This design was run with a modified .lib file in place of the original IHP SG13G2 PDK's. Gate delays, capacitances and power were changed (see the excerpt below), so these are not the results of the original IHP SG13G2. The PDK's .lef, .gds and wire RC files are unchanged.

===== src/rtl/instruction_prefetch_buffer.sv =====
// instruction_prefetch_buffer
// Sequential instruction fetch with one outstanding req/ack transaction and a
// DEPTH-entry first-word-fall-through queue of {pc, instruction} pairs.
// A redirect flushes the queue and restarts fetch at the (word-aligned) target.
// Optional macro PREFETCH_STATS_EN adds saturating flush/discard counters.
module instruction_prefetch_buffer #(
   parameter int          DEPTH    = 4,
   parameter logic [63:0] RESET_PC = 64'h0
) (
   input  logic                   clk,
   input  logic                   reset,
   input  logic                   redirect_valid,
   input  logic [63:0]            redirect_pc,
   output logic                   mem_req,
   output logic [63:0]            mem_addr,
   input  logic                   mem_ack,
   input  logic [31:0]            mem_rdata,
   output logic                   inst_valid,
   output logic [63:0]            inst_pc,
   output logic [31:0]            inst_data,
   input  logic                   inst_ready,
   output logic [$clog2(DEPTH):0] occupancy
`ifdef PREFETCH_STATS_EN
   ,
   output logic [15:0]            flush_count,
   output logic [15:0]            discard_count
`endif
);
   localparam int PTR_W = $clog2(DEPTH);
   localparam int CNT_W = PTR_W + 1;
   localparam logic [CNT_W-1:0] DEPTH_C = CNT_W'(DEPTH);
   localparam logic [CNT_W-1:0] CNT_ONE = CNT_W'(1);
   localparam logic [PTR_W-1:0] PTR_ONE = PTR_W'(1);

   typedef enum logic [1:0] {
      ST_IDLE  = 2'd0,
      ST_WAIT  = 2'd1,
      ST_DRAIN = 2'd2
   } state_e;

   state_e           state_q, state_d;
   logic [63:0]      fetch_pc_q, fetch_pc_d;
   logic [63:0]      mem_addr_q, mem_addr_d;
   logic             mem_req_q, mem_req_d;
   logic [CNT_W-1:0] count_q, count_d;
   logic [PTR_W-1:0] wr_ptr_q, wr_ptr_d;
   logic [PTR_W-1:0] rd_ptr_q, rd_ptr_d;
   logic [63:0]      fifo_pc_q   [DEPTH];
   logic [31:0]      fifo_data_q [DEPTH];

   logic [63:0]      redirect_tgt_s;
   logic [63:0]      next_seq_s;
   logic             ack_s;
   logic             pop_s;
   logic             push_s;
   logic             space_s;
   logic             unused_redirect_lsb_s;

   // Instructions are word aligned, so the two low target bits carry no information.
   assign redirect_tgt_s        = {redirect_pc[63:2], 2'b00};
   assign unused_redirect_lsb_s = ^redirect_pc[1:0];
   assign next_seq_s            = mem_addr_q + 64'd4;
   assign ack_s                 = mem_req_q & mem_ack;
   assign pop_s                 = inst_valid & inst_ready & ~redirect_valid;
   // Only an ack in WAIT without a concurrent redirect carries wanted data.
   assign push_s                = (state_q == ST_WAIT) & ack_s & ~redirect_valid;
   assign space_s               = (count_d < DEPTH_C);

   assign mem_req    = mem_req_q;
   assign mem_addr   = mem_addr_q;
   assign inst_valid = (count_q != {CNT_W{1'b0}});
   assign inst_pc    = fifo_pc_q[rd_ptr_q];
   assign inst_data  = fifo_data_q[rd_ptr_q];
   assign occupancy  = count_q;

   // Queue bookkeeping: a redirect empties the queue, otherwise push/pop move pointers and count.
   always_comb begin
      count_d  = count_q;
      wr_ptr_d = wr_ptr_q;
      rd_ptr_d = rd_ptr_q;
      if (redirect_valid) begin
         count_d  = {CNT_W{1'b0}};
         wr_ptr_d = {PTR_W{1'b0}};
         rd_ptr_d = {PTR_W{1'b0}};
      end else begin
         if (push_s) wr_ptr_d = wr_ptr_q + PTR_ONE;
         else        wr_ptr_d = wr_ptr_q;
         if (pop_s)  rd_ptr_d = rd_ptr_q + PTR_ONE;
         else        rd_ptr_d = rd_ptr_q;
         if (push_s && !pop_s)      count_d = count_q + CNT_ONE;
         else if (!push_s && pop_s) count_d = count_q - CNT_ONE;
         else                       count_d = count_q;
      end
   end

   // Fetch FSM next state: issue when there is room, drain an abandoned request after a redirect.
   always_comb begin
      state_d = state_q;
      case (state_q)
         ST_IDLE: begin
            if (redirect_valid || space_s) state_d = ST_WAIT;
            else                           state_d = ST_IDLE;
         end
         ST_WAIT: begin
            if (ack_s) begin
               if (redirect_valid || space_s) state_d = ST_WAIT;
               else                           state_d = ST_IDLE;
            end else if (redirect_valid) begin
               state_d = ST_DRAIN;
            end else begin
               state_d = ST_WAIT;
            end
         end
         ST_DRAIN: begin
            if (ack_s) state_d = ST_WAIT;
            else       state_d = ST_DRAIN;
         end
         default: state_d = ST_IDLE;
      endcase
   end

   // Fetch FSM outputs: next fetch pc, next request address, and request strobe.
   always_comb begin
      fetch_pc_d = fetch_pc_q;
      mem_addr_d = mem_addr_q;
      case (state_q)
         ST_IDLE: begin
            if (redirect_valid) begin
               fetch_pc_d = redirect_tgt_s;
               mem_addr_d = redirect_tgt_s;
            end else if (space_s) begin
               mem_addr_d = fetch_pc_q;
            end else begin
               mem_addr_d = mem_addr_q;
            end
         end
         ST_WAIT: begin
            if (ack_s && !redirect_valid) begin
               fetch_pc_d = next_seq_s;
               mem_addr_d = next_seq_s;
            end else if (redirect_valid) begin
               fetch_pc_d = redirect_tgt_s;
               // Without an ack the request must stay on the bus unchanged.
               if (ack_s) mem_addr_d = redirect_tgt_s;
               else       mem_addr_d = mem_addr_q;
            end else begin
               fetch_pc_d = fetch_pc_q;
            end
         end
         ST_DRAIN: begin
            if (redirect_valid) fetch_pc_d = redirect_tgt_s;
            else                fetch_pc_d = fetch_pc_q;
            if (ack_s) mem_addr_d = redirect_valid ? redirect_tgt_s : fetch_pc_q;
            else       mem_addr_d = mem_addr_q;
         end
         default: begin
            fetch_pc_d = RESET_PC;
            mem_addr_d = RESET_PC;
         end
      endcase
      mem_req_d = (state_d != ST_IDLE);
   end

   // FSM state register.
   always_ff @(posedge clk) begin
      if (reset) state_q <= ST_IDLE;
      else       state_q <= state_d;
   end

   // Fetch datapath and queue control registers.
   always_ff @(posedge clk) begin
      if (reset) begin
         fetch_pc_q <= RESET_PC;
         mem_addr_q <= RESET_PC;
         mem_req_q  <= 1'b0;
         count_q    <= {CNT_W{1'b0}};
         wr_ptr_q   <= {PTR_W{1'b0}};
         rd_ptr_q   <= {PTR_W{1'b0}};
      end else begin
         fetch_pc_q <= fetch_pc_d;
         mem_addr_q <= mem_addr_d;
         mem_req_q  <= mem_req_d;
         count_q    <= count_d;
         wr_ptr_q   <= wr_ptr_d;
         rd_ptr_q   <= rd_ptr_d;
      end
   end

   // Queue storage; contents are only meaningful below the count, so no reset is needed.
   always_ff @(posedge clk) begin
      if (push_s) begin
         fifo_pc_q[wr_ptr_q]   <= mem_addr_q;
         fifo_data_q[wr_ptr_q] <= mem_rdata;
      end
   end

`ifdef PREFETCH_STATS_EN
   logic [15:0] flush_count_q, flush_count_d;
   logic [15:0] discard_count_q, discard_count_d;
   logic        discard_s;

   assign discard_s     = ack_s & ((state_q == ST_DRAIN) | redirect_valid);
   assign flush_count   = flush_count_q;
   assign discard_count = discard_count_q;

   // Saturating event counters for redirects and dropped fetch data.
   always_comb begin
      if (redirect_valid && (flush_count_q != 16'hFFFF)) flush_count_d = flush_count_q + 16'd1;
      else                                                flush_count_d = flush_count_q;
      if (discard_s && (discard_count_q != 16'hFFFF)) discard_count_d = discard_count_q + 16'd1;
      else                                             discard_count_d = discard_count_q;
   end

   // Statistics counter registers.
   always_ff @(posedge clk) begin
      if (reset) begin
         flush_count_q   <= 16'd0;
         discard_count_q <= 16'd0;
      end else begin
         flush_count_q   <= flush_count_d;
         discard_count_q <= discard_count_d;
      end
   end
`endif

endmodule


===== config.mk =====
export PLATFORM = ihp-sg13g2
export DESIGN_NAME = instruction_prefetch_buffer
export DESIGN_NICKNAME = d
export VERILOG_FILES = /design/src/rtl/instruction_prefetch_buffer.sv
export SDC_FILE = /design/constraint.sdc
export NUM_CORES = 1
export LEC_CHECK = 0
export ABC_AREA = 0
export BUFFER_PORTS_ARGS = -buffer_cell sg13g2_buf_2
export CORE_MARGIN = 18
export CORE_UTILIZATION = 30
export CTS_BUF_LIST = sg13g2_buf_2
export CTS_CLUSTER_DIAMETER = 30
export CTS_CLUSTER_SIZE = 5
export DETAILED_ROUTE_END_ITERATION = 10
export GPL_TIMING_DRIVEN = 1
export LIB_FILES = /design/modified/sg13g2_stdcell_typ_1p20V_25C.lib
export SLEW_MARGIN = 20
export SYNTH_ARGS = -nofsm -noshare
export SYNTH_HDL_FRONTEND = slang
export SYNTH_SLANG_ARGS = --single-unit

===== constraint.sdc =====
create_clock -name clk -period 3.2 [get_ports clk]
set_clock_uncertainty 0.2 [all_clocks]
set_input_delay 0.48 -clock clk [delete_from_list [all_inputs] [get_ports clk]]
set_output_delay 0.48 -clock clk [all_outputs]
set_load 0.01 [all_outputs]

===== ihp-sg13g2_excerpts/config.mk =====
# Some lines of ihp-sg13g2/config.mk
# A value set with ?= is a default, which the design's own settings replace.
export DONT_USE_CELLS += \
sg13g2_lgcp_1 \
sg13g2_sighold \
sg13g2_slgcp_1 \
sg13g2_dfrbp_2
export MIN_ROUTING_LAYER    ?= Metal2
export MAX_ROUTING_LAYER    ?= Metal5

===== ihp-sg13g2_excerpts/tech.lef =====
# Some lines of ihp-sg13g2/lef/sg13g2_tech.lef
LAYER Metal2
  TYPE ROUTING ;
  DIRECTION VERTICAL ;
  PITCH 0.48 ;
  WIDTH 0.20 ;
END Metal2
LAYER Metal3
  TYPE ROUTING ;
  DIRECTION HORIZONTAL ;
  PITCH 0.42 ;
  WIDTH 0.20 ;
END Metal3
LAYER Metal4
  TYPE ROUTING ;
  DIRECTION VERTICAL ;
  PITCH 0.48 ;
  WIDTH 0.20 ;
END Metal4
LAYER Metal5
  TYPE ROUTING ;
  DIRECTION HORIZONTAL ;
  PITCH 0.42 ;
  WIDTH 0.20 ;
END Metal5
# Some lines of ihp-sg13g2/lef/sg13g2_stdcell.lef
SITE CoreSite
  CLASS CORE ;
  SIZE 0.48 BY 3.78 ;
END CoreSite

===== ihp-sg13g2_excerpts/setRC.tcl =====
# Some lines of ihp-sg13g2/setRC.tcl
# Resistance in kohm and capacitance in pF, per um of wire. Final timing uses extracted values instead.
set_layer_rc -layer Metal2 -resistance 2.53519E-03 -capacitance 1.69121E-04
set_layer_rc -layer Metal3 -resistance 1.54329E-03 -capacitance 1.82832E-04
set_layer_rc -layer Metal4 -resistance 6.31424E-04 -capacitance 1.66454E-04
set_layer_rc -layer Metal5 -resistance 6.84051E-04 -capacitance 8.57431E-05
set_wire_rc -signal -resistance 2.07259E-03 -capacitance 1.73072E-04
set_wire_rc -clock -resistance 2.48603E-03 -capacitance 1.44812E-04

===== ihp-sg13g2_excerpts/modified/cells.lib =====
/* modified .lib (not the original values) */
/* An excerpt, not the whole library; the values are the modified ones that the flow read. It holds,
   for a selection of cell families, the type with the most instances after synthesis (run 1). It
   also covers part of the worst setup path after synthesis (run 1). Some of that path's arcs have
   their delay table, with only the index points near the path's slews and loads. Of an arc's
   conditions, only those that set its delay on the path are kept. Further tables are examples, with
   their first few index points only. Everything else is left out. */
/* /design/modified/sg13g2_stdcell_typ_1p20V_25C.lib (modified) */
library (sg13g2_stdcell_typ_1p20V_25C) {
  delay_model : table_lookup;
  capacitive_load_unit (1,pf);
  leakage_power_unit : "1pW";
  time_unit : "1ns";
  voltage_unit : "1V";
  nom_voltage : 1.2;
  power_lut_template (POWER_7x7ds1) {
    variable_1 : input_transition_time;
    variable_2 : total_output_net_capacitance;
  }
  lu_table_template (TIMING_DELAY_7x7ds1) {
    variable_1 : input_net_transition;
    variable_2 : total_output_net_capacitance;
  }
  power_lut_template (passive_POWER_7x1ds1) {
    variable_1 : input_transition_time;
  }
  cell (sg13g2_a21oi_1) {
    area : 9.072;
    cell_leakage_power : 67.5414;
    pin (Y) {
      direction : "output";
      function : "!((A1*A2)+B1)";
      timing () {
        related_pin : "B1";
        timing_sense : negative_unate;
        timing_type : combinational;
        when : "(A1 * !A2)";
        cell_rise (TIMING_DELAY_7x7ds1) {
          index_1 ("0.0186, 0.0966, 0.174");
          index_2 ("0.001, 0.0234");
          values ( \
            "0.0539872, 0.217016", \
            "0.0871985, 0.260005", \
            "0.107437, 0.301002" \
          );
        }
      }
    }
    pin (A1) {
      direction : "input";
      capacitance : 0.00256183;
    }
    pin (A2) {
      direction : "input";
      capacitance : 0.00259207;
    }
    pin (B1) {
      direction : "input";
      capacitance : 0.00244655;
    }
  }
  cell (sg13g2_and2_1) {
    area : 9.072;
    cell_leakage_power : 61.9245;
    pin (X) {
      direction : "output";
      function : "(A*B)";
    }
    pin (A) {
      direction : "input";
      capacitance : 0.00264426;
    }
    pin (B) {
      direction : "input";
      capacitance : 0.00263756;
    }
  }
  cell (sg13g2_and4_1) {
    area : 14.5152;
    pin (X) {
      direction : "output";
      function : "(A*B*C*D)";
      timing () {
        related_pin : "B";
        timing_sense : positive_unate;
        timing_type : combinational;
        cell_rise (TIMING_DELAY_7x7ds1) {
          index_1 ("0.0186, 0.0966, 0.174");
          index_2 ("0.001, 0.0234");
          values ( \
            "0.104618, 0.172854", \
            "0.128778, 0.197247", \
            "0.148059, 0.217726" \
          );
        }
      }
    }
    pin (A) {
      direction : "input";
      capacitance : 0.00246456;
    }
    pin (B) {
      direction : "input";
      capacitance : 0.00259562;
    }
    pin (C) {
      direction : "input";
      capacitance : 0.00259084;
    }
    pin (D) {
      direction : "input";
      capacitance : 0.00259912;
    }
  }
  cell (sg13g2_buf_1) {
    area : 7.2576;
    cell_leakage_power : 46.3331;
    pin (X) {
      direction : "output";
      function : "A";
    }
    pin (A) {
      direction : "input";
      capacitance : 0.00224076;
    }
  }
  cell (sg13g2_buf_4) {
    area : 14.5152;
    pin (X) {
      direction : "output";
      function : "A";
      timing () {
        related_pin : "A";
        timing_sense : positive_unate;
        timing_type : combinational;
        cell_fall (TIMING_DELAY_7x7ds1) {
          index_1 ("0.0186, 0.0966");
          index_2 ("0.001, 0.0936");
          values ( \
            "0.0886713, 0.179837", \
            "0.14178, 0.234378" \
          );
        }
      }
    }
    pin (A) {
      direction : "input";
      capacitance : 0.00366513;
    }
  }
  cell (sg13g2_dfrbpq_1) {
    area : 48.9888;
    cell_leakage_power : 270.573;
    pin (Q) {
      direction : "output";
      function : "IQ";
      timing () {
        related_pin : "CLK";
        timing_sense : non_unate;
        timing_type : rising_edge;
        cell_rise (TIMING_DELAY_7x7ds1) {
          index_1 ("0.0186, 0.0966");
          index_2 ("0.001, 0.0234");
          values ( \
            "0.19539, 0.276945", \
            "0.242354, 0.324627" \
          );
        }
      }
    }
    pin (CLK) {
      direction : "input";
      capacitance : 0.00307434;
      internal_power () {
        rise_power (passive_POWER_7x1ds1) {
          index_1 ("0.0186, 0.0966");
          values ( \
            "0.0100526, 0.00970106" \
          );
        }
      }
    }
    pin (D) {
      direction : "input";
      capacitance : 0.00157578;
    }
    pin (RESET_B) {
      direction : "input";
      capacitance : 0.00564619;
    }
    ff (IQ,IQN) {
      clear : "RESET_B'";
      clocked_on : "CLK";
      next_state : "D";
    }
  }
  cell (sg13g2_inv_1) {
    area : 5.4432;
    cell_leakage_power : 41.5821;
    pin (Y) {
      direction : "output";
      function : "!(A)";
      timing () {
        related_pin : "A";
        timing_sense : negative_unate;
        timing_type : combinational;
        cell_rise (TIMING_DELAY_7x7ds1) {
          index_1 ("0.0186, 0.0966");
          index_2 ("0.001, 0.0234");
          values ( \
            "0.0265285, 0.109517", \
            "0.0513851, 0.164319" \
          );
        }
      }
    }
    pin (A) {
      direction : "input";
      capacitance : 0.00229396;
    }
  }
  cell (sg13g2_mux2_1) {
    area : 18.144;
    cell_leakage_power : 192.144;
    pin (X) {
      direction : "output";
      function : "(!S*A0)+(S*A1)";
      internal_power () {
        related_pin : "S";
        rise_power (POWER_7x7ds1) {
          index_1 ("0.0186, 0.0966, 0.174");
          index_2 ("0.001, 0.0234, 0.039");
          values ( \
            "0.00735218, 0.00766047, 0.00768274", \
            "0.0072782, 0.00757085, 0.00761816", \
            "0.00725293, 0.00748823, 0.00753813" \
          );
        }
      }
    }
    pin (A0) {
      direction : "input";
      capacitance : 0.00241908;
    }
    pin (A1) {
      direction : "input";
      capacitance : 0.00250961;
    }
    pin (S) {
      direction : "input";
      capacitance : 0.00439377;
    }
  }
  cell (sg13g2_mux2_2) {
    area : 19.9584;
    pin (X) {
      direction : "output";
      function : "(!S*A0)+(S*A1)";
      timing () {
        related_pin : "S";
        timing_sense : negative_unate;
        timing_type : combinational;
        when : "(A0 * !A1)";
        cell_fall (TIMING_DELAY_7x7ds1) {
          index_1 ("0.0966, 0.174, 0.3294");
          index_2 ("0.001, 0.0468, 0.078");
          values ( \
            "0.224248, 0.315709, 0.359603", \
            "0.248964, 0.3402, 0.384288", \
            "0.284509, 0.375694, 0.41956" \
          );
        }
      }
    }
    pin (A0) {
      direction : "input";
      capacitance : 0.00241171;
    }
    pin (A1) {
      direction : "input";
      capacitance : 0.00250148;
    }
    pin (S) {
      direction : "input";
      capacitance : 0.0043867;
    }
  }
  cell (sg13g2_nand2_1) {
    area : 7.2576;
    cell_leakage_power : 38.9979;
    pin (Y) {
      direction : "output";
      function : "!(A*B)";
    }
    pin (A) {
      direction : "input";
      capacitance : 0.00279935;
    }
    pin (B) {
      direction : "input";
      capacitance : 0.00288878;
    }
  }
  cell (sg13g2_nand3b_1) {
    area : 12.7008;
    pin (Y) {
      direction : "output";
      function : "!(!A_N*B*C)";
      timing () {
        related_pin : "A_N";
        timing_sense : positive_unate;
        timing_type : combinational;
        cell_fall (TIMING_DELAY_7x7ds1) {
          index_1 ("0.0186, 0.0966, 0.174");
          index_2 ("0.001, 0.0234, 0.039");
          values ( \
            "0.0959466, 0.269712, 0.387296", \
            "0.135713, 0.309503, 0.427424", \
            "0.160186, 0.334069, 0.452227" \
          );
        }
      }
    }
    pin (A_N) {
      direction : "input";
      capacitance : 0.00215588;
    }
    pin (B) {
      direction : "input";
      capacitance : 0.0028839;
    }
    pin (C) {
      direction : "input";
      capacitance : 0.00290014;
    }
  }
  cell (sg13g2_nor2_1) {
    area : 7.2576;
    cell_leakage_power : 42.291;
    pin (Y) {
      direction : "output";
      function : "!(A+B)";
    }
    pin (A) {
      direction : "input";
      capacitance : 0.00237173;
    }
    pin (B) {
      direction : "input";
      capacitance : 0.00227687;
    }
  }
  cell (sg13g2_nor3_2) {
    area : 16.3296;
    pin (Y) {
      direction : "output";
      function : "!(A+B+C)";
      timing () {
        related_pin : "B";
        timing_sense : negative_unate;
        timing_type : combinational;
        cell_fall (TIMING_DELAY_7x7ds1) {
          index_1 ("0.0186, 0.0966");
          index_2 ("0.001, 0.0468, 0.078");
          values ( \
            "0.0239165, 0.0727148, 0.104661", \
            "0.0487715, 0.115836, 0.150049" \
          );
        }
      }
    }
    pin (A) {
      direction : "input";
      capacitance : 0.00449256;
    }
    pin (B) {
      direction : "input";
      capacitance : 0.0044864;
    }
    pin (C) {
      direction : "input";
      capacitance : 0.00434604;
    }
  }
  cell (sg13g2_nor4_2) {
    area : 21.7728;
    pin (Y) {
      direction : "output";
      function : "!(A+B+C+D)";
      timing () {
        related_pin : "C";
        timing_sense : negative_unate;
        timing_type : combinational;
        cell_rise (TIMING_DELAY_7x7ds1) {
          index_1 ("0.0186, 0.0966");
          index_2 ("0.001, 0.0468, 0.078");
          values ( \
            "0.0841704, 0.337186, 0.506872", \
            "0.105952, 0.361219, 0.531419" \
          );
        }
      }
    }
    pin (A) {
      direction : "input";
      capacitance : 0.00449193;
    }
    pin (B) {
      direction : "input";
      capacitance : 0.00445938;
    }
    pin (C) {
      direction : "input";
      capacitance : 0.00442421;
    }
    pin (D) {
      direction : "input";
      capacitance : 0.0043165;
    }
  }
  cell (sg13g2_o21ai_1) {
    area : 9.072;
    cell_leakage_power : 110.177;
    pin (Y) {
      direction : "output";
      function : "!((A1+A2)*B1)";
      timing () {
        related_pin : "A1";
        timing_sense : negative_unate;
        timing_type : combinational;
        cell_rise (TIMING_DELAY_7x7ds1) {
          index_1 ("0.0186, 0.0966, 0.174");
          index_2 ("0.001, 0.0234");
          values ( \
            "0.0735256, 0.24599", \
            "0.104883, 0.281635", \
            "0.125272, 0.312142" \
          );
        }
      }
      internal_power () {
        related_pin : "B1";
        rise_power (POWER_7x7ds1) {
          index_1 ("0.0186, 0.0966, 0.174");
          index_2 ("0.001, 0.0234");
          values ( \
            "0.00195054, 0.00254204", \
            "0.0017739, 0.00227019", \
            "0.00194467, 0.00210359" \
          );
        }
      }
    }
    pin (A1) {
      direction : "input";
      capacitance : 0.00350641;
    }
    pin (A2) {
      direction : "input";
      capacitance : 0.00347422;
    }
    pin (B1) {
      direction : "input";
      capacitance : 0.00333802;
    }
  }
  cell (sg13g2_or2_1) {
    area : 9.072;
    cell_leakage_power : 52.8517;
    pin (X) {
      direction : "output";
      function : "(A+B)";
      timing () {
        related_pin : "A";
        timing_sense : positive_unate;
        timing_type : combinational;
        cell_rise (TIMING_DELAY_7x7ds1) {
          index_1 ("0.0186, 0.0966");
          index_2 ("0.001, 0.0234, 0.039");
          values ( \
            "0.069331, 0.150479, 0.203902", \
            "0.115042, 0.196834, 0.250322" \
          );
        }
      }
    }
    pin (A) {
      direction : "input";
      capacitance : 0.00185156;
    }
    pin (B) {
      direction : "input";
      capacitance : 0.00172284;
    }
  }
  cell (sg13g2_tiehi) {
    area : 7.2576;
    cell_leakage_power : 23.8071;
    pin (L_HI) {
      direction : "output";
      function : "1";
    }
  }
  cell (sg13g2_xnor2_1) {
    area : 14.5152;
    cell_leakage_power : 107.122;
    pin (Y) {
      direction : "output";
      function : "!(A^B)";
      timing () {
        related_pin : "A";
        timing_sense : non_unate;
        timing_type : combinational;
        cell_rise (TIMING_DELAY_7x7ds1) {
          index_1 ("0.0186, 0.0966");
          index_2 ("0.001, 0.0234, 0.039");
          values ( \
            "0.0810502, 0.277758, 0.411757", \
            "0.122087, 0.325689, 0.46023" \
          );
        }
      }
    }
    pin (A) {
      direction : "input";
      capacitance : 0.00618397;
    }
    pin (B) {
      direction : "input";
      capacitance : 0.00559714;
    }
  }
}

(results with the modified .lib)
# After elaboration in Yosys (flattened, before gate mapping)
# Memory sizes are Yosys's and may differ from the RTL's. A register that Yosys moved wholly into a read port is not among the register bits.
# Cells that the tools add are included.
[word_totals] reg_bits=138 mem_bits_rw=384 input_bits=101 out_inout_bits=165 elab_cells=64 n_memories=2
[mem_list] memory="fifo_pc_q" words=4 width=64 rd=1 rd_ports_with_merged_regs=1 wr=1 line_no="48" rtl="logic [63:0] fifo_pc_q [DEPTH];"
[mem_list] memory="fifo_data_q" words=4 width=32 rd=1 rd_ports_with_merged_regs=1 wr=1 line_no="49" rtl="logic [31:0] fifo_data_q [DEPTH];"
[classes] add_sub_neg=5 order_cmp=1 eq_ne=6 n_mux=24 bitwise_logic=6 n_reduce_logical=13
[ops] operator="64-bit 2-to-1 mux" n=8
[ops] operator="64-bit one-hot mux with 3 select lines" n=1
[ops] operator="64-bit one-hot mux with 2 select lines" n=1
[ops] operator="64-bit by 3-bit adder with 64-bit output, second input constant" n=1
[ops] operator="2-bit 2-to-1 mux" n=7
[ops] operator="3-bit 2-to-1 mux" n=3
[ops] operator="3-bit by 2-bit inequality test with 1-bit output, second input constant" n=2
[ops] operator="2-bit one-hot mux with 3 select lines" n=1
[ops] operator="1-bit AND" n=5
[ops] operator="2-bit by 1-bit adder with 2-bit output, second input constant" n=2
[ops] operator="4-bit AND reduction" n=1
[ops] operator="2-bit OR reduction" n=2
[ops] operator="3-bit by 1-bit adder with 3-bit output, second input constant" n=1
[ops] operator="1-bit logical AND" n=3
[ops] operator="1-bit logical NOT" n=3
[ops] operator="3-bit < comparator, second input constant" n=1
[ops] operator="1-bit 2-to-1 mux" n=3
[ops] operator="3-bit inequality test, second input constant" n=1
[ops] operator="3-bit nonzero test" n=1
[ops] operator="3-bit by 1-bit subtractor with 3-bit output, second input constant" n=1
[ops] operator="2-bit by 1-bit equality test with 1-bit output, second input constant" n=1
[ops] operator="2-bit equality test, second input constant" n=1
[ops] operator="2-bit logical NOT" n=1
[ops] operator="2-bit inequality test, second input constant" n=1
[ops] operator="3 further kinds" n=3

# Depth between registers and ports, before layout
# Gate-level depths: netlist (run 1).
[logic_depth] depth_word=14 depth_mapped=12 ltp_nobuf=7

# Worst setup path after synthesis (run 1)
# No wires, ideal clock.
[synth_timing] kind="input to register" start="input redirect_valid" end="register mem_addr_q[30] (netlist: mem_addr[30])" setup_time_ps=157 arrival_time_ps=2137 t_required_ps=2843 slack_ps=706 stages=12 path_buffers=5 path_cell_list="buf_8 > nand3b_1 > buf_4 > nor4_2 > mux2_2 > a21oi_1 > buf_4 > a21o_1 > buf_4 > buf_4 > and4_1 > nor3_2"
[synth_via] elab_chain_len=10 word_cells_on_any_way=22 classes_between="order compare (1); eq/ne (3); mux (8); bitwise (3); reduce/logical (7)"
[synth_rtl] element="from (decl)" line_no="12" rtl="input logic redirect_valid,"
[synth_rtl] element="1-bit inverter" line_no="64, 66"
[synth_rtl] element="1-bit AND" line_no="66" rtl="assign push_s = (state_q == ST_WAIT) & ack_s & ~redirect_valid;"
[synth_rtl] element="1-bit logical NOT" line_no="91" rtl="else if (!push_s && pop_s) count_d = count_q - CNT_ONE;"
[synth_rtl] element="1-bit logical AND" line_no="91"
[synth_rtl] element="3-bit 2-to-1 mux" line_no="91"
[synth_rtl] element="3-bit 2-to-1 mux" line_no="90" rtl="if (push_s && !pop_s) count_d = count_q + CNT_ONE;"
[synth_rtl] element="3-bit 2-to-1 mux" line_no="81" rtl="if (redirect_valid) begin"
[synth_rtl] element="3-bit < comparator" line_no="67" rtl="assign space_s = (count_d < DEPTH_C);"
[synth_rtl] element="3-bit inequality test (no line)"
[synth_rtl] element="4-bit AND reduction (no line)"
[synth_rtl] element="to (signal assigned)" line_no="181" rtl="mem_addr_q <= mem_addr_d;"
[synth_rtl] element="to (decl)" line_no="43" rtl="logic [63:0] mem_addr_q, mem_addr_d;"
# Parallel ways exist; a longest one is shown, timed or not. The select of a mux whose other input is x is not followed.
# A chain may end at the register's enable or synchronous reset.

# Worst setup path in the final report (run 1)
[layout_timing] start="register mem_addr_q[25] (netlist: mem_addr[25])" end="register mem_addr_q[49] (netlist: mem_addr[49])"
[layout_via] elab_chain_len=3
[layout_rtl] element="64-bit by 3-bit adder with 64-bit output" line_no="62" rtl="assign next_seq_s = mem_addr_q + 64'd4;"
[layout_rtl] element="64-bit 2-to-1 mux" line_no="138" rtl="if (ack_s && !redirect_valid) begin"
[layout_rtl] element="64-bit one-hot mux with 3 select lines" line_no="126" rtl="case (state_q)"
# No other way between the ends.

# The excerpt's cells in the synthesized netlist (run 1)
[synth_cells_by_type] cell_type="dfrbpq_1" n=524 total_area_um2=25670.1
[synth_cells_by_type] cell_type="mux2_1" n=424 total_area_um2=7693.1
[synth_cells_by_type] cell_type="o21ai_1" n=150 total_area_um2=1360.8
[synth_cells_by_type] cell_type="a21oi_1" n=144 total_area_um2=1306.4
[synth_cells_by_type] cell_type="nand2_1" n=143 total_area_um2=1037.8
[synth_cells_by_type] cell_type="buf_1" n=109 total_area_um2=791.1
[synth_cells_by_type] cell_type="nor2_1" n=102 total_area_um2=740.3
[synth_cells_by_type] cell_type="and2_1" n=46 total_area_um2=417.3
[synth_cells_by_type] cell_type="xnor2_1" n=41 total_area_um2=595.1
[synth_cells_by_type] cell_type="inv_1" n=32 total_area_um2=174.2
[synth_cells_by_type] cell_type="buf_4" n=30 total_area_um2=435.5
[synth_cells_by_type] cell_type="and4_1" n=8 total_area_um2=116.1
[synth_cells_by_type] cell_type="or2_1" n=8 total_area_um2=72.6
[synth_cells_by_type] cell_type="nor4_2" n=6 total_area_um2=130.6
[synth_cells_by_type] cell_type="nand3b_1" n=4 total_area_um2=50.8
[synth_cells_by_type] cell_type="nor3_2" n=3 total_area_um2=49.0
[synth_cells_by_type] cell_type="mux2_2" n=1 total_area_um2=20.0
[synth_cells_by_type] cell_type="tiehi" n=1 total_area_um2=7.3
[synth_cells_by_type] cell_type="other types (19)" n=463 total_area_um2=8038.1
[synth_cells_by_type] cell_type="all cells" n=2239 total_area_um2=48706.0

# Worst setup path after synthesis (run 1), arc by arc
# No wires, ideal clock.
[synth_path_start] kind="input to register" port_arrival_ns=0.4800
[synth_arcs] cell_type="buf_8" arc="A->X" edges="fall->fall" input_transition_ns=0.0000 fanout=9 load_cap_pF=0.0209 arc_delay_ns=0.0868
[synth_arcs] cell_type="nand3b_1" arc="A_N->Y" edges="fall->fall" input_transition_ns=0.0324 fanout=1 load_cap_pF=0.0035 arc_delay_ns=0.1224
[synth_arcs] cell_type="buf_4" arc="A->X" edges="fall->fall" input_transition_ns=0.0782 fanout=7 load_cap_pF=0.0180 arc_delay_ns=0.1462
[synth_arcs] cell_type="nor4_2" arc="C->Y" edges="fall->rise" input_transition_ns=0.0436 fanout=4 load_cap_pF=0.0154 arc_delay_ns=0.1712
[synth_arcs] cell_type="mux2_2" arc="S->X" edges="rise->fall" input_transition_ns=0.1772 fanout=2 load_cap_pF=0.0048 arc_delay_ns=0.2572
[synth_arcs] cell_type="a21oi_1" arc="B1->Y" edges="fall->rise" input_transition_ns=0.0458 fanout=1 load_cap_pF=0.0038 arc_delay_ns=0.0865
[synth_arcs] cell_type="buf_4" arc="A->X" edges="rise->rise" input_transition_ns=0.0779 fanout=9 load_cap_pF=0.0267 arc_delay_ns=0.1758
[synth_arcs] cell_type="a21o_1" arc="A1->X" edges="rise->rise" input_transition_ns=0.0647 fanout=1 load_cap_pF=0.0038 arc_delay_ns=0.1353
[synth_arcs] cell_type="buf_4" arc="A->X" edges="rise->rise" input_transition_ns=0.0406 fanout=5 load_cap_pF=0.0239 arc_delay_ns=0.1440
[synth_arcs] cell_type="buf_4" arc="A->X" edges="rise->rise" input_transition_ns=0.0592 fanout=10 load_cap_pF=0.0332 arc_delay_ns=0.1690
[synth_arcs] cell_type="and4_1" arc="B->X" edges="rise->rise" input_transition_ns=0.0723 fanout=1 load_cap_pF=0.0045 arc_delay_ns=0.1319
[synth_arcs] cell_type="nor3_2" arc="B->Y" edges="rise->fall" input_transition_ns=0.0371 fanout=1 load_cap_pF=0.0016 arc_delay_ns=0.0305
[synth_path_end] arrival_time_ns=2.1368 t_required_ns=2.8433 slack_ns=0.7065

(results with the modified .lib)
==> impl_metrics.xml, run 1 <==
<?xml version="1.0" encoding="UTF-8"?>
<metrics>
  <group name="flow_run">
    <metric name="drv.max_cap_violation_count" unit="">0</metric>
  </group>
  <group name="logic_synthesis">
    <metric name="ys_seq_elements" unit="">524</metric>
    <metric name="ys.warnings.count" unit="">1</metric>
    <metric name="post_synth_instance_area" unit="sq um">48710</metric>
    <metric name="synth.distinct_cells" unit="">37</metric>
    <metric name="yosysSeqAreaShare" unit="">0.5270</metric>
    <metric name="post_synth.cell_area_avg" unit="sq um">21.75</metric>
    <metric name="synthesis.instances" unit="">2239</metric>
  </group>
  <group name="critical_path">
    <metric name="worst_path_class_setup" unit="">reg2reg</metric>
    <metric name="cp-end-kind" unit="">flip-flop</metric>
    <metric name="crit_path_cell_trace" unit="">nand4_1 &gt; nor2_1 &gt; and3_1 &gt; nand3_1 &gt; xor2_1 &gt; a21o_1 &gt; nand3_1 &gt; dlygate4sd3_1</metric>
    <metric name="critical_path.startpoint_type" unit="">flip-flop</metric>
    <metric name="critical_path.startpoint" unit="">mem_addr[25]$_SDFFE_PP0P_</metric>
    <metric name="worst_r2r_path_depth" unit="">8</metric>
    <metric name="worst_path_max_delay_cell" unit="">dlygate4sd3_1</metric>
    <metric name="critical-path-max-stage-delay" unit="ns">0.55</metric>
    <metric name="worst_ep_required_time" unit="ns">3.92</metric>
    <metric name="timing.critical_path.arrival" unit="ns">3.79</metric>
    <metric name="worstReg2RegStart" unit="">mem_addr[25]$_SDFFE_PP0P_</metric>
    <metric name="critPathMostFrequentCell" unit="">nand3_1</metric>
    <metric name="worst-path-max-fanout" unit="">8</metric>
  </group>
  <group name="power">
    <metric name="p_leak" unit="nW">2797</metric>
    <metric name="vdd_ir_drop_max" unit="mV">3.242</metric>
    <metric name="pwr_density_cell" unit="nW/um^2">256.4</metric>
  </group>
  <group name="global_routing">
    <metric name="global_routing_usage_on_metal4" unit="">0.002746</metric>
    <metric name="pin_count_of_the_biggest_net_entering_global_routing" unit="">17</metric>
    <metric name="first_global_vias" unit="">21630</metric>
    <metric name="grtUsageTotal" unit="">0.07748</metric>
    <metric name="groute.layer.metal3.usage" unit="">0.1352</metric>
    <metric name="globalRoute.busiestLayer" unit="">Metal2</metric>
    <metric name="grt_pass1_wl" unit="mm">169.9</metric>
    <metric name="grt-ovfl-total" unit="">0</metric>
    <metric name="grt_util_metal2" unit="">0.1742</metric>
    <metric name="grt_antenna_before_repair" unit="">5</metric>
  </group>
  <group name="final_layout">
    <metric name="layout-drive-gt1-share" unit="">0.2010</metric>
    <metric name="ant_diodes" unit="">0</metric>
    <metric name="final_util" unit="">0.3829</metric>
    <metric name="fin_nets" unit="">3598</metric>
    <metric name="final.fill_count" unit="">9869</metric>
    <metric name="design_area" unit="sq um">61720</metric>
    <metric name="area.growth.synth_to_final" unit="%">26.71</metric>
  </group>
  <group name="floorplanning">
    <metric name="core_area" unit="sq um">161200</metric>
    <metric name="well_tap_count" unit="">0</metric>
    <metric name="die_area" unit="sq um">192700</metric>
    <metric name="boundaryPins" unit="">266</metric>
    <metric name="floorplan_die_height" unit="microns">438.9</metric>
    <metric name="die_width" unit="microns">438.9</metric>
    <metric name="rows" unit="">106</metric>
    <metric name="initial_core_util" unit="">0.3022</metric>
  </group>
  <group name="sta">
    <metric name="rsz0062_at_grt" unit="">true</metric>
    <metric name="tightest_slew" unit="ns">0.6728</metric>
    <metric name="final_slew_viol_count" unit="">0</metric>
    <metric name="timing.slew.headroom" unit="">0.7317</metric>
    <metric name="hold_viol_final" unit="">0</metric>
    <metric name="maxClockFrequency" unit="MHz">326.0</metric>
    <metric name="fanout_violations" unit="">1</metric>
    <metric name="setup_viol" unit="">0</metric>
    <metric name="final_period_minus_worst_setup_slack" unit="ns">3.068</metric>
    <metric name="final_min_period_over_clock_period" unit="">0.9586</metric>
    <metric name="fin_tns_setup" unit="ns">0</metric>
  </group>
  <group name="min_path">
    <metric name="hold_path.class" unit="">reg2reg</metric>
    <metric name="holdCritStartpoint" unit="">fetch_pc_q[1]$_SDFF_PP0_</metric>
    <metric name="hold-path-cell-count" unit="">2</metric>
  </group>
  <group name="drt">
    <metric name="vias" unit="">20580</metric>
    <metric name="drt.antenna.violating_nets" unit="">0</metric>
    <metric name="detail_route.vias_per_cell" unit="">5.667</metric>
    <metric name="drt_drc_violations_left" unit="">0</metric>
    <metric name="drt-initial-drc-count" unit="">1103</metric>
    <metric name="drt_pass1_iterations" unit="">4</metric>
    <metric name="route.final.wire_length" unit="mm">118.6</metric>
    <metric name="routedWlPerCell" unit="microns">32.64</metric>
  </group>
  <group name="placement">
    <metric name="numPortBuffers" unit="">263</metric>
    <metric name="detailedPlacementHpwl" unit="mm">89.14</metric>
    <metric name="finalWeightedCongestion" unit="">0.5492</metric>
    <metric name="placement.cell_area" unit="sq um">54610</metric>
  </group>
  <group name="clocking">
    <metric name="cts.sinks" unit="">524</metric>
    <metric name="cts_root_buffer" unit="">buf_2</metric>
    <metric name="clock_latency" unit="ns">1.11</metric>
    <metric name="cts_inserted_buffers" unit="">223</metric>
    <metric name="clock_tree_from_tritoncts" unit="">done</metric>
    <metric name="clk_pin_slew_worst_paths" unit="ns">0.07</metric>
    <metric name="max-clock-path-buffers" unit="">4</metric>
    <metric name="cts.htree.levels" unit="">5</metric>
  </group>
  <group name="outcome">
    <metric name="violations" unit="">fanout limit</metric>
    <metric name="run_status" unit="">finished, violations left</metric>
  </group>
</metrics>
[routing by layer]
metal   wire length (microns)  up-vias
Metal3                  56220      502
Metal4                   3628       22
Metal1                      -    10610
Metal5                    460        -
Metal2                  58250     9453
[where the power goes]
part / total, W / internal [W] / switching (W)
Combinational: 0.00216 / 0.00114 / 0.00102
Clock: 0.00489 / 0.00278 / 0.00211
Sequential: 0.00878 / 0.00858 / 0.000197
[worst paths after layout]
path / to / slack, ns
max: mem_addr[49]$_SDFFE_PP0P_ / 0.13
min: fetch_pc_q[1]$_SDFF_PP0_ / 0.18
min reg2reg: fetch_pc_q[1]$_SDFF_PP0_ / 0.18
max reg2reg: mem_addr[49]$_SDFFE_PP0P_ / 0.13
[logic make-up after synthesis]
| logic type | count (synthesis) | share of synthesized area |
|---|---|---|
| buffers and inverters | 286 | 0.06121 |
| other | 1 | 0.0001490 |
| multiplexers | 521 | 0.2335 |
| flip-flops | 524 | 0.5270 |
| AND/OR/NAND/NOR | 464 | 0.08274 |
| AO/OA/AOI/OAI | 381 | 0.07693 |
| XOR/XNOR | 62 | 0.01848 |
[registers in the layout, indices dropped and copies added (netlist names), named ones only]
name         flops
fifo_pc_q      256
fifo_data_q    128
fetch_pc_q      64
mem_addr        64
occupancy        3
rd_ptr_q         2
state_q          2
wr_ptr_q         2
mem_req          1
[cell usage after synthesis]
| library cell | n | area, sq um |
|---|---|---|
| mux2_2 | 1 | 19.96 |
| nor2b_1 | 8 | 72.58 |
| or2_1 | 8 | 72.58 |
| nor3_1 | 32 | 290.3 |
| nor2_1 | 102 | 740.3 |
| and2_1 | 46 | 417.3 |
| mux2_1 | 424 | 7693 |
| nand4_1 | 29 | 315.7 |
| mux4_1 | 96 | 3658 |
| and4_1 | 8 | 116.1 |
| tiehi | 1 | 7.258 |
| buf_2 | 78 | 707.6 |
| a221oi_1 | 26 | 377.4 |
| dfrbpq_1 | 524 | 25670 |
| nor4_1 | 9 | 97.98 |
| and3_1 | 8 | 101.6 |
| o21ai_1 | 150 | 1361 |
| nand2b_1 | 30 | 272.2 |
| nor3_2 | 3 | 48.99 |
| buf_1 | 109 | 791.1 |
| a21oi_2 | 2 | 29.03 |
| xor2_1 | 21 | 304.8 |
| a22oi_1 | 41 | 444.8 |
| buf_8 | 37 | 872.7 |
| and3_2 | 1 | 12.70 |
| inv_1 | 32 | 174.2 |
| nand2_2 | 1 | 10.89 |
| a21o_1 | 18 | 228.6 |
| nand2_1 | 143 | 1038 |
| xnor2_1 | 41 | 595.1 |
| nand3_1 | 24 | 217.7 |
| buf_4 | 30 | 435.5 |
| nand3b_1 | 4 | 50.80 |
| a21oi_1 | 144 | 1306 |
| nor2_2 | 1 | 10.89 |
| nor4_2 | 6 | 130.6 |
| or3_1 | 1 | 12.70 |
[critical path: cells and delay by family, from the launching register on]
family / cells / cell delay [ns]
AOI/OAI and AO/OA: 1 / 0.20
xor gates and xnor gates: 1 / 0.23
buffers and inverters: 1 / 0.55
and+or+nand+nor: 5 / 1.33
DFF: 1 / 0.38
[final cells by class]
type                    instances  area (sq um)  area share
repair buffers                764          8784      0.1423
tie cells                     524          3803     0.06162
clock inverters                53         450.0    0.007291
inverters                      32         174.2    0.002822
multi-input cells            1428         20050      0.3248
clock buffers                 307          2785     0.04513
flip-flops and latches        524         25670      0.4160
[placed cells by master (no fill, tap or decap), types with 41 or more instances in the layout]
cell	netlist	final
a21oi_1	144	144
a22oi_1	41	41
and2_1	46	46
buf_1	109	231
buf_2	78	607
dfrbpq_1	524	522
dlygate4sd3_1	0	180
mux2_1	424	424
mux4_1	96	96
nand2_1	143	143
nor2_1	102	102
o21ai_1	150	150
tiehi	1	524
xnor2_1	41	41
[through the flow]
stage | total power (W) | setup slack, ns | hold slack, ns | instances
finish | 0.01583 | 0.1323 | 0.1786 | 3632
global route | 0.01642 | -0.09452 | 0.005247 | 3632
CTS | 0.01577 | 0.02787 | 0.01495 | 3584
detailed placement | 0.01090 | -0.02900 | 0.1579 | 3079
global placement | 0.01088 | 0.2458 | 0.1544 | 3078
floorplan | 0.01010 | 0.7065 | 0.1383 | 2762
[what timing repair did]
action,4_1_cts,5_1_grt
pin swaps,0,1
hold buffers,139,41
gates cloned,0,0
endpoints found under the setup margin,93,88
hold endpoints to repair,275,53
setup buffers,6,7
gates resized for setup,31,62
Power figures use the tool's default switching activity.
==> run 2: changes to the inputs <==
- SETUP_SLACK_MARGIN: unset -> 0.4
(results with the modified .lib)
==> run 2 against run 1 <==
  * Fmax is 5.5% higher
  * Design area increased by 1.1%
  * Wire length up 0.41%
  * Critical path depth is 3 lower
  * The run still ends with fanout limit unresolved
  * Register-to-register slack better by 0.44 ns
==> impl_metrics.xml, run 2 (synthesis gave the netlist of run 1 again) <==
<?xml version="1.0" encoding="UTF-8"?>
<metrics>
  <group name="outcome">
    <metric name="run_status" unit="">finished, violations left</metric>
    <metric name="violations" unit="">fanout limit</metric>
  </group>
  <group name="drt">
    <metric name="detail_route.vias_per_cell" unit="">5.664</metric>
    <metric name="drt_drc_violations_left" unit="">0</metric>
    <metric name="drt_pass1_iterations" unit="">5</metric>
    <metric name="routedWlPerCell" unit="microns">32.71</metric>
    <metric name="total_metal3_wirelength_after_detailed_routing" unit="mm">56.31</metric>
    <metric name="drt-initial-drc-count" unit="">1140</metric>
    <metric name="vias" unit="">20610</metric>
    <metric name="route.final.wire_length" unit="mm">119.0</metric>
    <metric name="drt.antenna.violating_nets" unit="">0</metric>
    <metric name="routedLengthmetal2" unit="mm">58.24</metric>
    <metric name="wl_metal4" unit="mm">3.927</metric>
  </group>
  <group name="final_layout">
    <metric name="final_common_cell" unit="">buf_2</metric>
    <metric name="layout-drive-gt1-share" unit="">0.2248</metric>
    <metric name="largest_register" unit="">fifo_pc_q</metric>
    <metric name="area.growth.synth_to_final" unit="%">28.17</metric>
    <metric name="ant_diodes" unit="">0</metric>
    <metric name="fin_nets" unit="">3605</metric>
    <metric name="final.fill_count" unit="">9822</metric>
    <metric name="largest_register_ffs" unit="">256</metric>
    <metric name="final-seq-area" unit="sq um">25700</metric>
    <metric name="most_frequent_cells_in_the_layout" unit="">buf_2 (632), tiehi (524), dfrbpq_1 (507)</metric>
    <metric name="multi_input_gate_area_in_the_final_layout" unit="sq um">20070</metric>
    <metric name="largest_registers" unit="">fifo_pc_q (256), fifo_data_q (128)</metric>
  </group>
  <group name="floorplanning">
    <metric name="initial_core_util" unit="">0.3022</metric>
    <metric name="die_width" unit="microns">438.9</metric>
    <metric name="rows" unit="">106</metric>
    <metric name="die_area" unit="sq um">192700</metric>
    <metric name="well_tap_count" unit="">0</metric>
    <metric name="floorplan_die_height" unit="microns">438.9</metric>
    <metric name="boundaryPins" unit="">266</metric>
    <metric name="core_area" unit="sq um">161200</metric>
  </group>
  <group name="critical_path">
    <metric name="worst_ep_required_time" unit="ns">2.52</metric>
    <metric name="worst_path_dominant_cell_family" unit="">buffers and inverters</metric>
    <metric name="critPathMostFrequentCell" unit="">buf_16</metric>
    <metric name="worst_path_max_delay_cell" unit="">mux4_1</metric>
    <metric name="worstReg2RegStart" unit="">mem_req$_SDFF_PP0_</metric>
    <metric name="critical_path.startpoint_type" unit="">flip-flop</metric>
    <metric name="setup_slack_on_the_worst_flop_to_flop_path" unit="ns">0.57</metric>
    <metric name="critical-path-max-stage-delay" unit="ns">0.31</metric>
    <metric name="worst_r2r_path_depth" unit="">10</metric>
    <metric name="worstReg2RegEnd" unit="">fetch_pc_q[4]$_SDFF_PP0_</metric>
    <metric name="worst-path-max-fanout" unit="">8</metric>
    <metric name="crit_path_cell_trace" unit="">buf_16 &gt; buf_16 &gt; buf_16 &gt; mux4_1 &gt; buf_2</metric>
    <metric name="timing.critical_path.arrival" unit="ns">2.23</metric>
    <metric name="worst-path-buf-inv" unit="">4</metric>
    <metric name="worst_path_class_setup" unit="">reg2out</metric>
    <metric name="cp-end-kind" unit="">output pin</metric>
  </group>
  <group name="clocking">
    <metric name="cts_root_buffer" unit="">buf_2</metric>
    <metric name="clk_pin_slew_worst_paths" unit="ns">0.06</metric>
    <metric name="cts.htree.levels" unit="">5</metric>
    <metric name="cts_inserted_buffers" unit="">223</metric>
    <metric name="clock_tree_from_tritoncts" unit="">done</metric>
    <metric name="clock_latency" unit="ns">1.12</metric>
    <metric name="cts.sinks" unit="">524</metric>
    <metric name="max-clock-path-buffers" unit="">4</metric>
  </group>
  <group name="sta">
    <metric name="final_min_period_over_clock_period" unit="">0.9087</metric>
    <metric name="rsz0062_at_grt" unit="">true</metric>
    <metric name="setup_viol" unit="">0</metric>
    <metric name="timing.final.ws_setup" unit="ns">0.2922</metric>
    <metric name="final.hold.worst_slack" unit="ns">0.1787</metric>
    <metric name="hold_viol_final" unit="">0</metric>
    <metric name="final_period_minus_worst_setup_slack" unit="ns">2.908</metric>
    <metric name="maxClockFrequency" unit="MHz">343.9</metric>
    <metric name="tightest_slew" unit="ns">0.6677</metric>
    <metric name="timing.slew.headroom" unit="">0.7337</metric>
    <metric name="final_slew_viol_count" unit="">0</metric>
    <metric name="fanout_violations" unit="">1</metric>
  </group>
  <group name="power">
    <metric name="vdd_ir_drop_max" unit="mV">3.997</metric>
    <metric name="pwr_density_cell" unit="nW/um^2">255.9</metric>
    <metric name="p_leak" unit="nW">2789</metric>
  </group>
  <group name="placement">
    <metric name="place_ws" unit="ns">-0.02900</metric>
    <metric name="finalWeightedCongestion" unit="">0.5492</metric>
    <metric name="numPortBuffers" unit="">263</metric>
    <metric name="detailedPlacementHpwl" unit="mm">89.14</metric>
  </group>
  <group name="global_routing">
    <metric name="grt_pass1_wl" unit="mm">170.1</metric>
    <metric name="first_global_vias" unit="">21620</metric>
    <metric name="grt-ovfl-total" unit="">0</metric>
    <metric name="grt_antenna_before_repair" unit="">5</metric>
    <metric name="grtUsageTotal" unit="">0.07760</metric>
    <metric name="pin_count_of_the_biggest_net_entering_global_routing" unit="">17</metric>
  </group>
  <group name="min_path">
    <metric name="holdCritStartpoint" unit="">fetch_pc_q[1]$_SDFF_PP0_</metric>
    <metric name="hold_path.class" unit="">reg2reg</metric>
    <metric name="worst_hold_path.endpoint" unit="">fetch_pc_q[1]$_SDFF_PP0_</metric>
    <metric name="hold-path-cell-count" unit="">2</metric>
  </group>
  <group name="flow_run">
    <metric name="drv.max_cap_violation_count" unit="">0</metric>
  </group>
</metrics>
[run 2: tightest hold or removal path: stages, from the launching register on]
cell and delay, ns:
dfrbpq_1 0.24, a22oi_1 0.07, nor2_1 0.04
[run 2: worst max path at each step]
| stage | depth (start not counted) | slack (ns) | endpoint | start |
|---|---|---|---|---|
| 3_3_place_gp | 10 | 0.25 | fifo_pc_q[3][25]$_DFFE_PP_ | redirect_valid |
| 6_report | 5 | 0.29 | inst_pc[1] | flip-flop |
| 3_5_place_dp | 11 | -0.03 | fifo_pc_q[3][61]$_DFFE_PP_ | redirect_valid |
| 2_1_floorplan | 12 | 0.71 | mem_addr[30]$_SDFFE_PP0P_ | redirect_valid |
| 5_1_grt | 5 | -0.08 | inst_pc[10] | flip-flop |
| 4_1_cts | 5 | 0.15 | inst_pc[5] | flip-flop |
[run 2: power breakdown]
part / switching, W / internal (W)
sequential: 0.000203 / 0.00858
combinational: 0.00103 / 0.00126
clock: 0.00211 / 0.00278
[run 2: repair_timing]
| item | in CTS | in global routing |
|---|---|---|
| endpoints found under the hold margin | 275 | 55 |
| setup buffers | 10 | 15 |
| setup endpoints to repair | 121 | 218 |
| hold buffers | 134 | 41 |
| pin swaps | 1 | 6 |
| gates resized for setup | 94 | 137 |
[run 2: per-stage QoR]
stage,power (W),setup TNS [ns],std cells,cell area [sq um],util
detailed placement,0.01090,-0.2089,3079,54610,0.3388
finish,0.01597,0,3639,62430,0.3873
global route,0.01657,-2.160,3639,62430,0.3873
CTS,0.01578,0,3583,60960,0.3782
global placement,0.01088,0,3078,54600,0.3388
floorplan,0.01010,0,2762,52500,-
[run 2: routing by layer]
layer | vias to the layer above | global-route usage | part of all wire
Metal1 | 10620 | - | -
Metal2 | 9481 | 0.1749 | 0.49
Metal3 | 488 | 0.1351 | 0.47
Metal4 | 24 | 0.002746 | 0.033
Metal5 | - | 0.001078 | 0.0048
[run 2: layout make-up]
class / instances / area share
flip-flops and latches: 524 / 0.4117
multi-input cells: 1428 / 0.3214
repair buffers: 771 / 0.1513
tie cells: 524 / 0.06092
clock buffers: 307 / 0.04461
clock inverters: 53 / 0.007208
inverters: 32 / 0.002848
==> run 3: changes to the inputs <==
- ABC_AREA: 0 -> unset
- BUFFER_PORTS_ARGS: -buffer_cell sg13g2_buf_2 -> -buffer_cell sg13g2_buf_4
(results with the modified .lib)
==> run 3 against run 2 <==
  * Global-route usage increased by 0.061 points
  * Wire length fell by 0.17%
  * Total power up 2.4%
  * The flow still finishes with violations (fanout limit)
  * Largest cell class unchanged
  * Highest routed layer unchanged
==> impl_metrics.xml, run 3 (synthesis gave the netlist of run 1 again) <==
<?xml version="1.0" encoding="UTF-8"?>
<metrics>
  <group name="final_layout">
    <metric name="layout-drive-gt1-share" unit="">0.2272</metric>
    <metric name="area.growth.synth_to_final" unit="%">31.59</metric>
    <metric name="fin_nets" unit="">3602</metric>
    <metric name="layoutNonFillerInstCount" unit="">3640</metric>
    <metric name="largest_register_ffs" unit="">256</metric>
    <metric name="largest_registers" unit="">fifo_pc_q (256), fifo_data_q (128)</metric>
    <metric name="most_frequent_cells_in_the_layout" unit="">tiehi (524), dfrbpq_1 (507), mux2_1 (424)</metric>
    <metric name="largest_register" unit="">fifo_pc_q</metric>
    <metric name="final_util" unit="">0.3977</metric>
    <metric name="final_common_cell" unit="">tiehi</metric>
    <metric name="ant_diodes" unit="">0</metric>
  </group>
  <group name="critical_path">
    <metric name="worst-path-max-fanout" unit="">8</metric>
    <metric name="worst_path_dominant_cell_family" unit="">buffers and inverters</metric>
    <metric name="worst-path-buf-inv" unit="">4</metric>
    <metric name="worst_ep_required_time" unit="ns">2.52</metric>
    <metric name="worst_path_class_setup" unit="">reg2out</metric>
    <metric name="critical_path.startpoint_type" unit="">flip-flop</metric>
    <metric name="critical-path-max-stage-delay" unit="ns">0.30</metric>
    <metric name="worst_path_max_delay_cell" unit="">dfrbpq_2</metric>
    <metric name="crit_path_cell_trace" unit="">buf_8 &gt; buf_16 &gt; buf_16 &gt; mux4_1 &gt; buf_4</metric>
    <metric name="cp-end-kind" unit="">output pin</metric>
    <metric name="critPathMostFrequentCell" unit="">buf_16</metric>
    <metric name="timing.critical_path.arrival" unit="ns">2.29</metric>
  </group>
  <group name="global_routing">
    <metric name="grt_pass1_wl" unit="mm">170.9</metric>
    <metric name="grt_antenna_before_repair" unit="">2</metric>
    <metric name="grt-ovfl-total" unit="">0</metric>
    <metric name="first_global_vias" unit="">21820</metric>
    <metric name="pin_count_of_the_biggest_net_entering_global_routing" unit="">17</metric>
    <metric name="grtUsageTotal" unit="">0.07821</metric>
  </group>
  <group name="floorplanning">
    <metric name="die_width" unit="microns">438.9</metric>
    <metric name="rows" unit="">106</metric>
    <metric name="die_area" unit="sq um">192700</metric>
    <metric name="floorplan_die_height" unit="microns">438.9</metric>
    <metric name="boundaryPins" unit="">266</metric>
    <metric name="core_area" unit="sq um">161200</metric>
    <metric name="initial_core_util" unit="">0.3022</metric>
    <metric name="well_tap_count" unit="">0</metric>
  </group>
  <group name="clocking">
    <metric name="clk_pin_slew_worst_paths" unit="ns">0.06</metric>
    <metric name="cts_inserted_buffers" unit="">226</metric>
    <metric name="cts.sinks" unit="">524</metric>
    <metric name="cts_root_buffer" unit="">buf_2</metric>
    <metric name="max-clock-path-buffers" unit="">4</metric>
    <metric name="clock_latency" unit="ns">1.13</metric>
    <metric name="cts.htree.levels" unit="">5</metric>
    <metric name="clock_tree_from_tritoncts" unit="">done</metric>
  </group>
  <group name="drt">
    <metric name="drt_pass1_iterations" unit="">5</metric>
    <metric name="wl_metal4" unit="mm">3.226</metric>
    <metric name="route.final.wire_length" unit="mm">118.8</metric>
    <metric name="routedLengthmetal2" unit="mm">58.48</metric>
    <metric name="drt.antenna.violating_nets" unit="">0</metric>
    <metric name="routedWlPerCell" unit="microns">32.65</metric>
    <metric name="drt_drc_violations_left" unit="">0</metric>
    <metric name="detail_route.vias_per_cell" unit="">5.662</metric>
    <metric name="total_metal3_wirelength_after_detailed_routing" unit="mm">57.02</metric>
    <metric name="vias" unit="">20610</metric>
    <metric name="drt-initial-drc-count" unit="">1007</metric>
  </group>
  <group name="sta">
    <metric name="fin_tns_setup" unit="ns">0</metric>
    <metric name="rsz0062_at_grt" unit="">true</metric>
    <metric name="setup_viol" unit="">0</metric>
    <metric name="fanout_violations" unit="">1</metric>
    <metric name="final_min_period_over_clock_period" unit="">0.9271</metric>
    <metric name="final_slew_viol_count" unit="">0</metric>
    <metric name="timing.slew.headroom" unit="">0.7320</metric>
    <metric name="final_period_minus_worst_setup_slack" unit="ns">2.967</metric>
    <metric name="tightest_slew" unit="ns">0.6719</metric>
    <metric name="final.hold.worst_slack" unit="ns">0.1574</metric>
    <metric name="hold_viol_final" unit="">0</metric>
    <metric name="maxClockFrequency" unit="MHz">337.1</metric>
  </group>
  <group name="power">
    <metric name="p_leak" unit="nW">2766</metric>
    <metric name="pwr_density_cell" unit="nW/um^2">255.1</metric>
    <metric name="total_power" unit="W">0.01635</metric>
    <metric name="vdd_ir_drop_max" unit="mV">5.020</metric>
  </group>
  <group name="outcome">
    <metric name="violations" unit="">fanout limit</metric>
    <metric name="run_status" unit="">finished, violations left</metric>
  </group>
  <group name="placement">
    <metric name="numPortBuffers" unit="">263</metric>
    <metric name="detailedPlacementHpwl" unit="mm">89.28</metric>
    <metric name="finalWeightedCongestion" unit="">0.5492</metric>
    <metric name="numPlacedInstances" unit="">3073</metric>
  </group>
  <group name="flow_run">
    <metric name="drv.max_cap_violation_count" unit="">0</metric>
  </group>
  <group name="min_path">
    <metric name="hold_path.class" unit="">in2reg</metric>
  </group>
</metrics>
-- run 3: cell count changes in the layout (fill, tap and decap cells not counted), moves of 3 or more --
cell	previous run	this run
dlygate4sd3_1	175	171
buf_1	176	168
inv_2	37	47
buf_4	30	273
inv_4	18	21
buf_8	47	62
buf_2	632	368
buf_16	18	22
-- run 3: metal layers --
layer	vias to the layer above	global-route usage	share of wire
Metal1	10620	-	-
Metal2	9506	0.1757	0.49
Metal3	467	0.1386	0.48
Metal4	21	0.001622	0.027
Metal5	-	0	0.0011
-- run 3: area by class of cell --
class / count / area, sq um
clock buffers: 300 / 2722
clock inverters: 67 / 562.5
fillers: 9750 / 97080
inverters: 32 / 176.0
multi-input cells: 1428 / 20060
flip-flops and latches: 524 / 25700
tie cells: 524 / 3803
repair buffers: 765 / 11070
-- run 3: timing repair --
item,in CTS,in global routing
hold endpoints to repair,278,48
gates resized for setup,117,144
setup endpoints to repair,109,341
gates cloned,0,0
setup buffers,14,14
pin swaps,2,10
hold buffers,137,35
-- run 3: where the power goes --
group | total (W) | internal [W] | switching [W]
registers | 0.00878 | 0.00858 | 0.000196
clock network | 0.00488 | 0.00275 | 0.00213
logic | 0.00268 | 0.00161 | 0.00107
-- run 3: final timing paths --
path / from / to / slack, ns / cells past startpoint
worst max-delay path: flip-flop / inst_pc[18] / 0.23 / 5
worst min-delay path: redirect_valid / fetch_pc_q[58]$_SDFF_PP0_ / 0.16 / 4
worst max register to register: state_q[0]$_SDFF_PP0_ / fifo_pc_q[2][59]$_DFFE_PP_ / 0.51 / 8
worst min register to register: fetch_pc_q[0]$_SDFF_PP0_ / fetch_pc_q[0]$_SDFF_PP0_ / 0.18 / 2
-- run 3: worst min-delay path: stages --
cell and delay, ns:
dlygate4sd3_1 0.55, buf_4 0.17, nand2_1 0.12, a21oi_1 0.10
-- run 3: metrics by stage --
step                worst slack (ns)  instance area [sq um]
floorplan                     0.7065                  52500
finish                        0.2332                  64090
global route                 -0.1257                  64090
detailed placement            0.3197                  56010
CTS                           0.1178                  62710
global placement              0.3251                  56010
